<file path="src/rtl/conv_lb_seq_if.sv">
// rtl/conv_lb_seq_if.sv - pixel stream input, kernel ready and line-buffer control bundle
interface conv_lb_seq_if #(
    parameter int LB_N = 2
);
    logic            in_vld_i;
    logic            in_rdy_o;
    logic            in_sof_i;
    logic            in_sol_i;
    logic            in_eol_i;
    logic            in_eof_i;
    logic            out_rdy_i;
    logic [LB_N-1:0] lb_push_o;
    logic [LB_N-1:0] lb_pop_o;
    logic [LB_N-1:0] lb_sol_o;
    logic [LB_N-1:0] lb_eol_o;
    logic            win_vld_o;
    logic            win_eol_o;

    modport master (
        output in_vld_i, in_sof_i, in_sol_i, in_eol_i, in_eof_i, out_rdy_i,
        input  in_rdy_o, lb_push_o, lb_pop_o, lb_sol_o, lb_eol_o, win_vld_o, win_eol_o
    );

    modport slave (
        input  in_vld_i, in_sof_i, in_sol_i, in_eol_i, in_eof_i, out_rdy_i,
        output in_rdy_o, lb_push_o, lb_pop_o, lb_sol_o, lb_eol_o, win_vld_o, win_eol_o
    );
endinterface

</file>
<file path="src/rtl/conv_lb_seq.sv">
// rtl/conv_lb_seq.sv - line-buffer chain sequencer; frame/stall counters built under CONV_LB_SEQ_STATS_EN
module conv_lb_seq #(
    parameter int LB_N  = 2,
    parameter int W_MAX = 1920,
    parameter int LAT   = 2
) (
    input  logic         clk,
    input  logic         arst,
    conv_lb_seq_if.slave bus,
    output logic         err_o,
    output logic [15:0]  frame_cnt_o,
    output logic [31:0]  stall_cnt_o
);
    localparam int CW = (W_MAX > 1) ? $clog2(W_MAX) : 1;
    localparam int RW = $clog2(LB_N + 1);
    localparam int D  = LAT * (LB_N + 1);

    typedef enum logic [1:0] {IDLE, FILL, STEADY} state_t;

    typedef struct packed {
        logic          push;
        logic          sol;
        logic          eol;
        logic          win;
        logic [RW-1:0] rows;
    } slot_t;

    state_t        state_q, state_d;
    logic [RW-1:0] rows_q, rows_d, rows_cur;
    logic [CW-1:0] col_q, col_d, cur_col;
    logic          err_q, err_d;
    logic          acc, fault, keep, frame_done;
    slot_t         head;
    slot_t         pipe_q [D];

    // Reset also blanks the combinational stage-0 outputs.
    assign acc          = bus.in_vld_i & bus.out_rdy_i & ~arst;
    assign bus.in_rdy_o = bus.out_rdy_i;
    assign err_o        = err_q;

    always_comb begin
        state_d    = state_q;
        rows_d     = rows_q;
        col_d      = col_q;
        err_d      = err_q;
        fault      = 1'b0;
        keep       = 1'b0;
        frame_done = 1'b0;
        rows_cur   = (state_q == IDLE) ? '0 : rows_q;
        cur_col    = bus.in_sol_i ? '0 : col_q;
        if (acc) begin
            fault = ((state_q == IDLE) ? ~(bus.in_sof_i & bus.in_sol_i) : bus.in_sof_i)
                  | (bus.in_sol_i & (col_q != '0))
                  | (~bus.in_eol_i & ((cur_col == CW'(W_MAX - 1)) | bus.in_eof_i));
            keep       = ~fault;
            frame_done = keep & bus.in_eol_i & bus.in_eof_i;
            if (fault) begin
                err_d   = 1'b1;
                state_d = IDLE;
                col_d   = '0;
            end else begin
                col_d  = bus.in_eol_i ? '0 : cur_col + 1'b1;
                rows_d = rows_cur;
                if (bus.in_eol_i && (rows_cur != RW'(LB_N))) begin
                    rows_d = rows_cur + 1'b1;
                end
                if (frame_done) begin
                    state_d = IDLE;
                end else if (rows_d == RW'(LB_N)) begin
                    state_d = STEADY;
                end else begin
                    state_d = FILL;
                end
            end
        end
        head.push = keep;
        head.sol  = keep & bus.in_sol_i;
        head.eol  = keep & bus.in_eol_i;
        head.win  = keep & (state_q == STEADY);
        head.rows = rows_cur;
    end

    // Stage i taps the delay line LAT*i cycles behind stage 0.
    always_comb begin
        bus.lb_push_o    = '0;
        bus.lb_pop_o     = '0;
        bus.lb_sol_o     = '0;
        bus.lb_eol_o     = '0;
        bus.lb_push_o[0] = head.push;
        bus.lb_pop_o[0]  = head.push & (rows_cur != '0);
        bus.lb_sol_o[0]  = head.sol;
        bus.lb_eol_o[0]  = head.eol;
        for (int i = 1; i < LB_N; i++) begin
            bus.lb_push_o[i] = pipe_q[LAT*i-1].push;
            bus.lb_pop_o[i]  = pipe_q[LAT*i-1].push & (int'(pipe_q[LAT*i-1].rows) > i);
            bus.lb_sol_o[i]  = pipe_q[LAT*i-1].sol;
            bus.lb_eol_o[i]  = pipe_q[LAT*i-1].eol;
        end
    end

    assign bus.win_vld_o = pipe_q[D-1].win;
    assign bus.win_eol_o = pipe_q[D-1].win & pipe_q[D-1].eol;

    always_ff @(posedge clk or posedge arst) begin
        if (arst) begin
            state_q <= IDLE;
            rows_q  <= '0;
            col_q   <= '0;
            err_q   <= 1'b0;
            for (int k = 0; k < D; k++) begin
                pipe_q[k] <= '0;
            end
        end else begin
            state_q   <= state_d;
            rows_q    <= rows_d;
            col_q     <= col_d;
            err_q     <= err_d;
            pipe_q[0] <= head;
            for (int k = 1; k < D; k++) begin
                pipe_q[k] <= pipe_q[k-1];
            end
        end
    end

`ifdef CONV_LB_SEQ_STATS_EN
    logic [15:0] frame_cnt_q;
    logic [31:0] stall_cnt_q;

    always_ff @(posedge clk or posedge arst) begin
        if (arst) begin
            frame_cnt_q <= '0;
            stall_cnt_q <= '0;
        end else begin
            if (frame_done) begin
                frame_cnt_q <= frame_cnt_q + 1'b1;
            end
            if (bus.in_vld_i && !bus.out_rdy_i) begin
                stall_cnt_q <= stall_cnt_q + 1'b1;
            end
        end
    end

    assign frame_cnt_o = frame_cnt_q;
    assign stall_cnt_o = stall_cnt_q;
`else
    assign frame_cnt_o = '0;
    assign stall_cnt_o = '0;
`endif
endmodule
</file>
<file path="src/flat_wrapper.sv">
// flat-port wrapper written by rule: the top's interface ports become plain ports
module conv_lb_seq_flat 
#(
    parameter int LB_N  = 2,
    parameter int W_MAX = 1920,
    parameter int LAT   = 2
)
  (clk, arst, err_o, frame_cnt_o, stall_cnt_o, bus_in_vld_i, bus_in_sof_i, bus_in_sol_i, bus_in_eol_i, bus_in_eof_i, bus_out_rdy_i, bus_in_rdy_o, bus_lb_push_o, bus_lb_pop_o, bus_lb_sol_o, bus_lb_eol_o, bus_win_vld_o, bus_win_eol_o);
  conv_lb_seq_if #(.LB_N(LB_N)) bus_i ();
  input  logic clk;
  input  logic arst;
  output logic err_o;
  output logic [15:0] frame_cnt_o;
  output logic [31:0] stall_cnt_o;
  input wire logic [$bits(bus_i.in_vld_i)-1:0] bus_in_vld_i;
  input wire logic [$bits(bus_i.in_sof_i)-1:0] bus_in_sof_i;
  input wire logic [$bits(bus_i.in_sol_i)-1:0] bus_in_sol_i;
  input wire logic [$bits(bus_i.in_eol_i)-1:0] bus_in_eol_i;
  input wire logic [$bits(bus_i.in_eof_i)-1:0] bus_in_eof_i;
  input wire logic [$bits(bus_i.out_rdy_i)-1:0] bus_out_rdy_i;
  output wire logic [$bits(bus_i.in_rdy_o)-1:0] bus_in_rdy_o;
  output wire logic [$bits(bus_i.lb_push_o)-1:0] bus_lb_push_o;
  output wire logic [$bits(bus_i.lb_pop_o)-1:0] bus_lb_pop_o;
  output wire logic [$bits(bus_i.lb_sol_o)-1:0] bus_lb_sol_o;
  output wire logic [$bits(bus_i.lb_eol_o)-1:0] bus_lb_eol_o;
  output wire logic [$bits(bus_i.win_vld_o)-1:0] bus_win_vld_o;
  output wire logic [$bits(bus_i.win_eol_o)-1:0] bus_win_eol_o;
  assign bus_i.in_vld_i = bus_in_vld_i;
  assign bus_i.in_sof_i = bus_in_sof_i;
  assign bus_i.in_sol_i = bus_in_sol_i;
  assign bus_i.in_eol_i = bus_in_eol_i;
  assign bus_i.in_eof_i = bus_in_eof_i;
  assign bus_i.out_rdy_i = bus_out_rdy_i;
  assign bus_in_rdy_o = bus_i.in_rdy_o;
  assign bus_lb_push_o = bus_i.lb_push_o;
  assign bus_lb_pop_o = bus_i.lb_pop_o;
  assign bus_lb_sol_o = bus_i.lb_sol_o;
  assign bus_lb_eol_o = bus_i.lb_eol_o;
  assign bus_win_vld_o = bus_i.win_vld_o;
  assign bus_win_eol_o = bus_i.win_eol_o;
  conv_lb_seq #(.LB_N(LB_N), .W_MAX(W_MAX), .LAT(LAT)) u_core (.clk(clk), .arst(arst), .bus(bus_i), .err_o(err_o), .frame_cnt_o(frame_cnt_o), .stall_cnt_o(stall_cnt_o));
endmodule
</file>
<file path="config.mk">
export PLATFORM = asap7
export DESIGN_NAME = conv_lb_seq_flat
export DESIGN_NICKNAME = d
export VERILOG_FILES = /design/src/rtl/conv_lb_seq_if.sv /design/src/rtl/conv_lb_seq.sv /design/src/flat_wrapper.sv
export SDC_FILE = /design/constraint.sdc
export NUM_CORES = 1
export LEC_CHECK = 0
export BUFFER_PORTS_ARGS = -buffer_cell BUFx2_ASAP7_75t_R
export CORE_MARGIN = 0.75
export CORE_UTILIZATION = 34
export CORNER = TC
export CTS_CLUSTER_SIZE = 25
export DETAILED_ROUTE_END_ITERATION = 6
export HOLD_SLACK_MARGIN = 10.0
export PLACE_DENSITY = 0.54
export SETUP_SLACK_MARGIN = 40.0
export SYNTH_ARGS = -nofsm -noshare
export SYNTH_HDL_FRONTEND = slang
export SYNTH_SLANG_ARGS = --single-unit
</file>
<file path="constraint.sdc">
# times in ps, capacitances in fF
create_clock -name clk -period 720 [get_ports clk]
set_input_delay 108 -clock clk [delete_from_list [all_inputs] [get_ports clk]]
set_output_delay 108 -clock clk [all_outputs]
set_load 3 [all_outputs]
</file>
==> results of run 1 <==
==> metal layers <==
metal  global-route usage  share of wire  vias to the layer above
M3                 0.0877           0.45                      122
M5                 0.0268          0.069                        0
M1                      -              -                      649
M7                      0              0                        -
M6                      0              0                        0
M2                  0.104           0.37                      918
M4                 0.0272           0.11                       43
==> logic make-up after synthesis <==
family,synth area share
buffers and inverters,0.223
DFF,0.473
AOI/OAI and AO/OA,0.138
xor gates and xnor gates,0.0118
other,0.00321
and+or+nand+nor,0.151
==> power breakdown <==
part | total, W | switching (W) | leakage [nW] | internal, W
Sequential | 0.0000419 | 0.00000411 | 4.94 | 0.0000377
Clock | 0.0000303 | 0.0000212 | 0.622 | 0.00000915
Combinational | 0.0000226 | 0.0000155 | 12.2 | 0.00000713
Total | 0.0000948 | 0.0000408 | 17.8 | 0.0000540
==> synthesized netlist by cell type, types with 2 or more instances <==
| cell type | count |
|---|---|
| INVx1 | 37 |
| OR5x1 | 2 |
| AO32x1 | 5 |
| AND4x1 | 3 |
| DFFASRHQNx1 | 34 |
| NAND2x1 | 4 |
| AO21x1 | 16 |
| OR4x1 | 2 |
| AOI21x1 | 3 |
| OA211x2 | 4 |
| OR3x1 | 2 |
| OA21x2 | 4 |
| AND3x1 | 13 |
| NOR2x1 | 8 |
| AND2x2 | 2 |
| XNOR2x2 | 2 |
| OR2x2 | 5 |
| BUFx2 | 58 |
| AO221x1 | 2 |
==> sequential cells by signal, summed over array words and instances (netlist names) <==
| name | count |
|---|---|
| u_core.bus.lb_eol_o | 1 |
| u_core.bus.lb_push_o | 1 |
| u_core.bus.lb_sol_o | 1 |
| u_core.bus.win_vld_o | 1 |
| u_core.col_q | 11 |
| u_core.err_o | 1 |
| u_core.pipe_q | 14 |
| u_core.rows_q | 2 |
| u_core.state_q | 2 |
==> final cells by class <==
class,instances,area [µm²]
Clock inverter,3,0.248
Fill cell,432,46.7
Tap cell,64,1.87
Sequential cell,34,12.9
Multi-Input combinational cell,82,8.19
Clock buffer,5,0.365
Tie cell,82,3.59
Inverter,37,1.62
Timing Repair Buffer,20,1.47
==> worst max-delay path, stage by stage <==
cell and delay [ps]:
BUFx2 28, OR4x1 56, OR5x1 64, OA211x2 43, AND2x2 36, OA21x2 25, BUFx2 23
==> path summary, 6_finish.rpt <==
| kind | startpoint | endpoint | depth (start not counted) |
|---|---|---|---|
| setup / recovery | bus_in_sol_i | bus_lb_pop_o[0] | 7 |
| hold / removal | u_core.pipe_q[34] | u_core.bus.lb_sol_o[1] | 1 |
| setup reg to reg | u_core.col_q[0] | u_core.col_q[2] | 6 |
| hold reg to reg | u_core.pipe_q[34] | u_core.bus.lb_sol_o[1] | 1 |
| max in group asynchronous | arst | u_core.pipe_q[9] | 3 |
| min in group asynchronous | arst | u_core.col_q[1] | 3 |
==> stage by stage <==
step	hold slack [ps]	power, W
3_5_place_dp	47.0	0.0000657
4_1_cts	39.5	0.0000956
6_report	40.8	0.0000948
2_1_floorplan	46.6	0.0000675
3_3_place_gp	46.7	0.0000656
5_1_grt	40.9	0.0000994
==> placed cells by master, fill, tap and decap left out <==
cell,n
AO221x1,2
AND5x1,1
DFFASRHQNx1,34
NOR2x1,8
XNOR2x2,2
TIELOx1,48
OAI21x1,1
INVx3,2
TIEHIx1,34
BUFx3,1
OR5x1,2
NAND2x1,4
OA211x2,4
NAND3x1,1
AO21x1,16
BUFx2,24
AOI21x1,3
OR2x2,5
AND4x1,3
OR4x1,2
AO32x1,5
INVx5,1
OA21x2,4
OAI22x1,1
AND4x2,1
AND3x1,13
AND2x2,2
OR3x1,2
INVx1,37
==> results by stage, run 1 <==
Run status:
- The run finished with clean final reports.

GRT:
- In the global route stage, overall resource usage came out at 0.0494.
- The residual overflow from global routing is 0.
- Entering global routing, the biggest net connects 37 pins.
- The number of global-route vias before repair is between 1500 and 2000.
- The first-pass GRT wire length is 704 µm.

Clock tree:
- The clock buffer count from CTS is 5.
- The number of gates resized after CTS was 0.
- Once the clock tree was built, the setup fixing pass inserted 0 buffers.
- The clock net in this run drives a total of 34 sinks.
- Clock tree synthesis selected as its root buffer the cell BUFx2.
- The clock insertion delay at the later pin of the skew report is 55 ps.
- The H-tree was split into 2 levels.
- The clock transition at the registers of the reported paths is 35 ps.
- The clock passes through at most 2 buffers.
- The cts-stage hold buffer count is 0.
- TritonCTS built the clock tree.

Floorplanning:
- The number of ports placed on the die boundary is 68.
- In this run the standard cell core region covers 77.0 µm².
- The total die area is 109 µm².
- The die is ~10 µm tall.
- For this configuration, the core starts out at a cell density of 0.354.
- After floorplanning, the core was divided into 32 placement rows.
- The die extent in x is 10.5 µm.

Logic synthesis:
- In the post-synthesis netlist, the biggest area contributors are DFFASRHQNx1 (47%), BUFx2 (16%), INVx1 (5.9%), AO21x1 (5.1%), AND3x1 (4.2%).
- The netlist uses 28 different library cells.
- Dividing the synthesized area by the synthesized cell count gives 0.127 µm².
- The dominant register cell in the synthesized netlist is DFFASRHQNx1.
- The synthesized flop and latch total is 34.
- After technology mapping, the gate count stands at 215.
- For this run, the number of Yosys warnings is 1.
- Of all cell types, the one taking the most synthesized area is DFFASRHQNx1.
- The share of synthesized area in the top cell type comes to 0.473.
- The share of flip-flops with an asynchronous set or reset is 1.00.
- After synthesis the cells add up to 27.3 µm².
- The fraction of the yosys area taken by sequential cells is 0.473.

Timing:
- For the final routed database, the setup TNS stands at 0 ps.
- Across all setup checks in the final design, the least slack found is 225 ps.
- The worst max-slew margin expressed relative to the limit is 0.648.
- The top achievable clock speed is 2020 MHz.
- In the finished design, the share of the clock period the worst path needs comes to 0.688.
- The post-route clock skew is between 6 and 7 ps.
- Setup repair after global routing left no endpoint under its margin.
- The max-slew violation total from the final report is 0.
- The worst-margin pin slew is 113 ps.
- The post-layout minimum cycle time is 495 ps.
- The number of setup violations in the final report is 0.
- The hold violation total from the final report is 0.

Routing:
- In the detailed route, the total length drawn on M3 is 194 µm.
- In the final routing, the length of wire on M2 measures between 150 and 200 µm.
- The first detailed-routing pass ran for 3 iterations.
- The overall via count from detail_route is 1732.
- Using the TritonRoute via totals, the vias-per-cell ratio works out to ~5.3.
- The average wire length per cell after detail routing is about 1.3 µm.
- The residual DRC count is 0.
- The number of nets with antenna violations after routing is 0.
- After detailed routing, the total wire length is 435 µm.
- The number of violations reported at the end of detailed-routing iteration 0 is 70.
- In the detailed route, the total length drawn on M4 is between 40 and 50 µm.

Layout:
- For this run, the number of standard cells in the final layout without fillers is 327.
- The finished cells cover between 30 and 40 µm².
- At the end of the flow, the number of nets in the layout was 270.
- Of the cells placed in the final design, the portion with a size suffix greater than 1 is 0.175.
- The number of diodes added for antenna fixing is 0.
- Relative to the synthesized area, the layout overhead comes to 11.0%.
- The fraction of the core area covered by cells at the end of the flow is 0.393.

Worst setup path:
- The critical path is of the in -> out type.
- The startpoint class of the critical path is an input pin.
- In this run the worst path has a maximum fanout of 12.
- The endpoint class of the critical path is an output pin.
- The slack of the worst reg-to-reg path is 354 ps.
- The arrival time of data at the critical path endpoint is slightly below 400 ps.
- The critical path data required time is 612 ps.

Job:
- The total of max-cap violations is 0.

Power:
- The power density over the cells is ~3100 nW/µm².
- For this design the static power due to leakage is 17.8 nW.
- The peak ir drop on the vdd network is 0.000769 V.

Placed design:
- The worst slack at placement is 224 ps.
- The cell area after placement is 29.6 µm².
- The placer congestion estimate is 0.505.
- The total of buffers placed on input and output ports is 19.
- Summed over all nets, the half-perimeter wirelength after detailed placement is 327 µm.
- Once placement completed, the tool counted placed cells totaling 319.

Min path:
- The tightest min-delay check is of the reg -> reg type.
Power figures use the tool's default switching activity.
==> run 2, diff against run 1 <==
==> constraint.sdc (replaced) <==
# times in ps, capacitances in fF
create_clock -name clk -period 490 [get_ports clk]
set_input_delay 73.5 -clock clk [delete_from_list [all_inputs] [get_ports clk]]
set_output_delay 73.5 -clock clk [all_outputs]
set_load 3 [all_outputs]
==> run 2 against run 1 <==
  * Critical path depth decreased by 1
  * Die area unchanged
  * Routed wire length decreased by 0.46%
  * Clock skew decreased by 0.69 ps
  * Sequential share of layout area decreased by 0.69 points
  * Power increased by 48%
  * Clock power increased by 47%
  * Global-route usage about the same
  * Critical path type is now reg -> out
  * Largest power group unchanged
  * Highest routed layer unchanged
==> results by stage, run 2 (synthesis gave the netlist of run 1 again) <==
Power:
- The peak ir drop on the vdd network is approximately 0.0013 V.
- The switching fraction of total power is 0.429.
- In this run the power density over the cells is 4550 nW/µm².
- Of the total power, registers draw 0.437.
- Of the total power, the clock network draws 0.318.
- The combinational share of power is 0.245.
- Cell internal power was estimated by the tool at around 0.00008 W.
- In this run the static leakage power is 18.9 nW.
- The switching power of the nets is 0.0000601 W.

Placed design:
- The placed cell count is 319.
- After legalization and detailed placement, the total HPWL measured 325 µm.
- The total of buffers placed on input and output ports is 19.
- At the end of routability-driven placement, the weighted congestion stood at 0.495.

Worst setup path:
- The worst reg2reg path endpoint is u_core.col_q[2].
- The signal on the critical path passes through OR4x1, OR5x1, OA211x2, AND2x4, OA21x2, BUFx2.
- The worst setup path is of the reg -> out kind.
- The delay of the slowest cell on the worst path is ~77 ps.
- For this design, the slowest cell found on the critical path is DFFASRHQNx1.
- Tracing the worst setup path back leads to its startpoint at u_core.col_q[1].
- The depth of the worst register-to-register path is 6.
- The arrival time of data at the critical path endpoint is about 360 ps.
- The startpoint class of the critical path is a register.
- The destination of the critical timing path is bus_lb_pop_o[0].
- At the worst endpoint, the required time is approximately 420 ps.
- The reg-to-reg startpoint is u_core.col_q[1].
- The largest fanout on the critical path is 10.
- The slack of the worst reg-to-reg path is 147 ps.
- The worst setup path is captured at an output pin.

GRT:
- The pin count of the biggest net entering global routing is 36.
- The residual overflow from global routing is 0.
- In the global route stage, M3 resource usage came out at 0.0917.
- The number of global-route vias before repair was 1586.
- For this run, global-route usage on M2 was measured as 0.0986.
- The layer flagged by global routing as most heavily used is M2.
- The M4 demand-to-capacity share in global routing is 0.0287.
- The first global-routing pass estimated 698 µm of wire.
- Across every metal layer, demand over resource in global routing totals 0.0494.

Floorplanning:
- For this configuration, the core starts out at a cell density of 0.354.
- The number of ports placed on the die boundary is 68.
- The die extent in x is ~10 µm.
- The floorplan step defined a die boundary enclosing 109 µm².
- The core region is 77.0 µm².
- The row count is 32.
- The die height is 10.5 µm.

Timing:
- The hold violation total from the final report is 0.
- The number of setup violations in the final report is 0.
- The post-route clock skew is 5.85 ps.
- In the finished design, the share of the clock period the worst path needs comes to 0.878.
- Setup repair after global routing left no endpoint under its margin.
- The post-layout minimum cycle time is 430 ps.
- For the pin with the worst max-slew slack, the measured transition is 104 ps.
- In the final timing run, aggregate negative setup slack is 0 ps.
- The max-slew violation total from the final report is 0.
- The worst max-slew margin expressed relative to the limit is 0.676.
- Timing would allow up to roughly 2300 MHz.

Routing:
- The total routed wirelength is 433 µm.
- The post-detailed-route via-to-cell ratio is 5.32.
- The count of TritonRoute iterations in the first routing pass is 4.
- The average wire length per cell after detail routing is 1.30 µm.
- In this run, the number of DRC markers left after iteration 0 of detailed routing was 52.
- The residual DRC count is 0.
- The detailed router placed 1766 vias in this run.
- The number of nets with antenna violations after routing is 0.

Min path:
- The tightest min-delay check is of the reg -> reg type.
- The worst hold path cell count is 1.

Layout:
- The number of nets in the finished design is 275.
- The most common cell after layout, fill and taps aside is TIELOx1.
- u_core.pipe_q holds more flip-flops than any other register.
- Of the cells placed in the final design, the portion with a size suffix greater than 1 is 0.190.
- The register with the most flip-flops in the layout has 14 of them.
- The area added between synthesis and finish is 12.8%.
- The repair_antennas step left the layout with diodes totalling 0.
- The largest registers in the layout are u_core.pipe_q (14), u_core.col_q (11).
- The filler-free cell count of the finished design is 332.
- Leaving out fill and tap cells, the most frequent cells in the layout are TIELOx1 (48), INVx1 (37), DFFASRHQNx1 (34), TIEHIx1 (34), BUFx2 (24).

Clock tree:
- For the worst-skew pair, the clock arrives at the later sink with an insertion delay of between 50 and 60 ps.
- The clock tree from TritonCTS is built.
- Clock tree synthesis inserted a total of 5 buffers.
- The total clock sinks is 34.
- The number of buffers between clock root and the deepest sink is 2.
- The deepest level of the CTS H-tree is 2.
- Clock-pin slew was measured on the worst setup and hold paths at 38 ps.
- The clock tree root buffer cell is BUFx2.

Run status:
- The run finished with clean final reports.

Job:
- The total of max-cap violations is 0.
[run 2: cell types whose count changed in the layout (fill, tap and decap cells not counted)]
cell and delta:
AND2x2 -1, AND2x4 +1, BUFx3 +5
[run 2: worst max-delay path: cells and delay by family (launching register included)]
family,cells,cell delay [ps]
AOI/OAI and AO/OA,2,65
DFF,1,77
buffers and inverters,1,23
and+or+nand+nor,3,135
[run 2: power groups by stage]
| stage | sequential, W | combinational [W] | clock (W) |
|---|---|---|---|
| after floorplan | 0.0000628 | 0.0000363 | 0 |
| after global placement | 0.0000634 | 0.0000329 | 0 |
| after detailed placement | 0.0000634 | 0.0000329 | 0 |
| after CTS | 0.0000611 | 0.0000338 | 0.0000456 |
| after global routing | 0.0000615 | 0.0000363 | 0.0000478 |
| final | 0.0000612 | 0.0000343 | 0.0000445 |
[run 2: area by class of cell]
| cell class | instances | area, µm² |
|---|---|---|
| fill | 457 | 46.2 |
| sequential | 34 | 12.9 |
| multi-input combinational | 82 | 8.25 |
| tie | 82 | 3.59 |
| timing repair buffer | 25 | 1.91 |
| tap | 64 | 1.87 |
| inverter | 37 | 1.62 |
| clock buffer | 5 | 0.365 |
| clock inverter | 3 | 0.248 |
[run 2: layer usage]
layer	wire length (µm)	share of wire
M6	0	0
M3	198	0.46
M4	46	0.11
M2	161	0.37
M5	27	0.062
M7	0	0
[run 2: through the flow]
| stage | total power [W] | worst slack (ps) | util | hold slack, ps | cell area (µm²) |
|---|---|---|---|---|---|
| 4_1_cts | 0.000141 | 46.8 | 0.395 | 40.4 | 30.4 |
| 5_1_grt | 0.000146 | 49.8 | 0.399 | 42.4 | 30.7 |
| 3_5_place_dp | 0.0000964 | 65.3 | 0.385 | 47.3 | 29.6 |
| 2_1_floorplan | 0.0000991 | 73.5 | - | 46.6 | 30.7 |
| 3_3_place_gp | 0.0000963 | 67.3 | 0.385 | 46.7 | 29.6 |
| 6_report | 0.000140 | 59.9 | 0.399 | 40.9 | 30.7 |
[run 2: worst min path at each step]
stage	start	to
floorplan	u_core.pipe_q[33]	u_core.bus.lb_eol_o[1]
finish	u_core.pipe_q[26]	u_core.pipe_q[20]
CTS	u_core.pipe_q[34]	u_core.bus.lb_sol_o[1]
detailed placement	u_core.pipe_q[35]	u_core.bus.lb_push_o[1]
global route	u_core.pipe_q[35]	u_core.bus.lb_push_o[1]
global placement	u_core.pipe_q[34]	u_core.bus.lb_sol_o[1]
[run 2: repair_timing]
item                       CTS  global route
gates resized for setup      0             1
setup endpoints to repair    1             1
pin swaps                    1             0
cloned                       0             0
hold buffers                 0             0
setup buffers                2             3
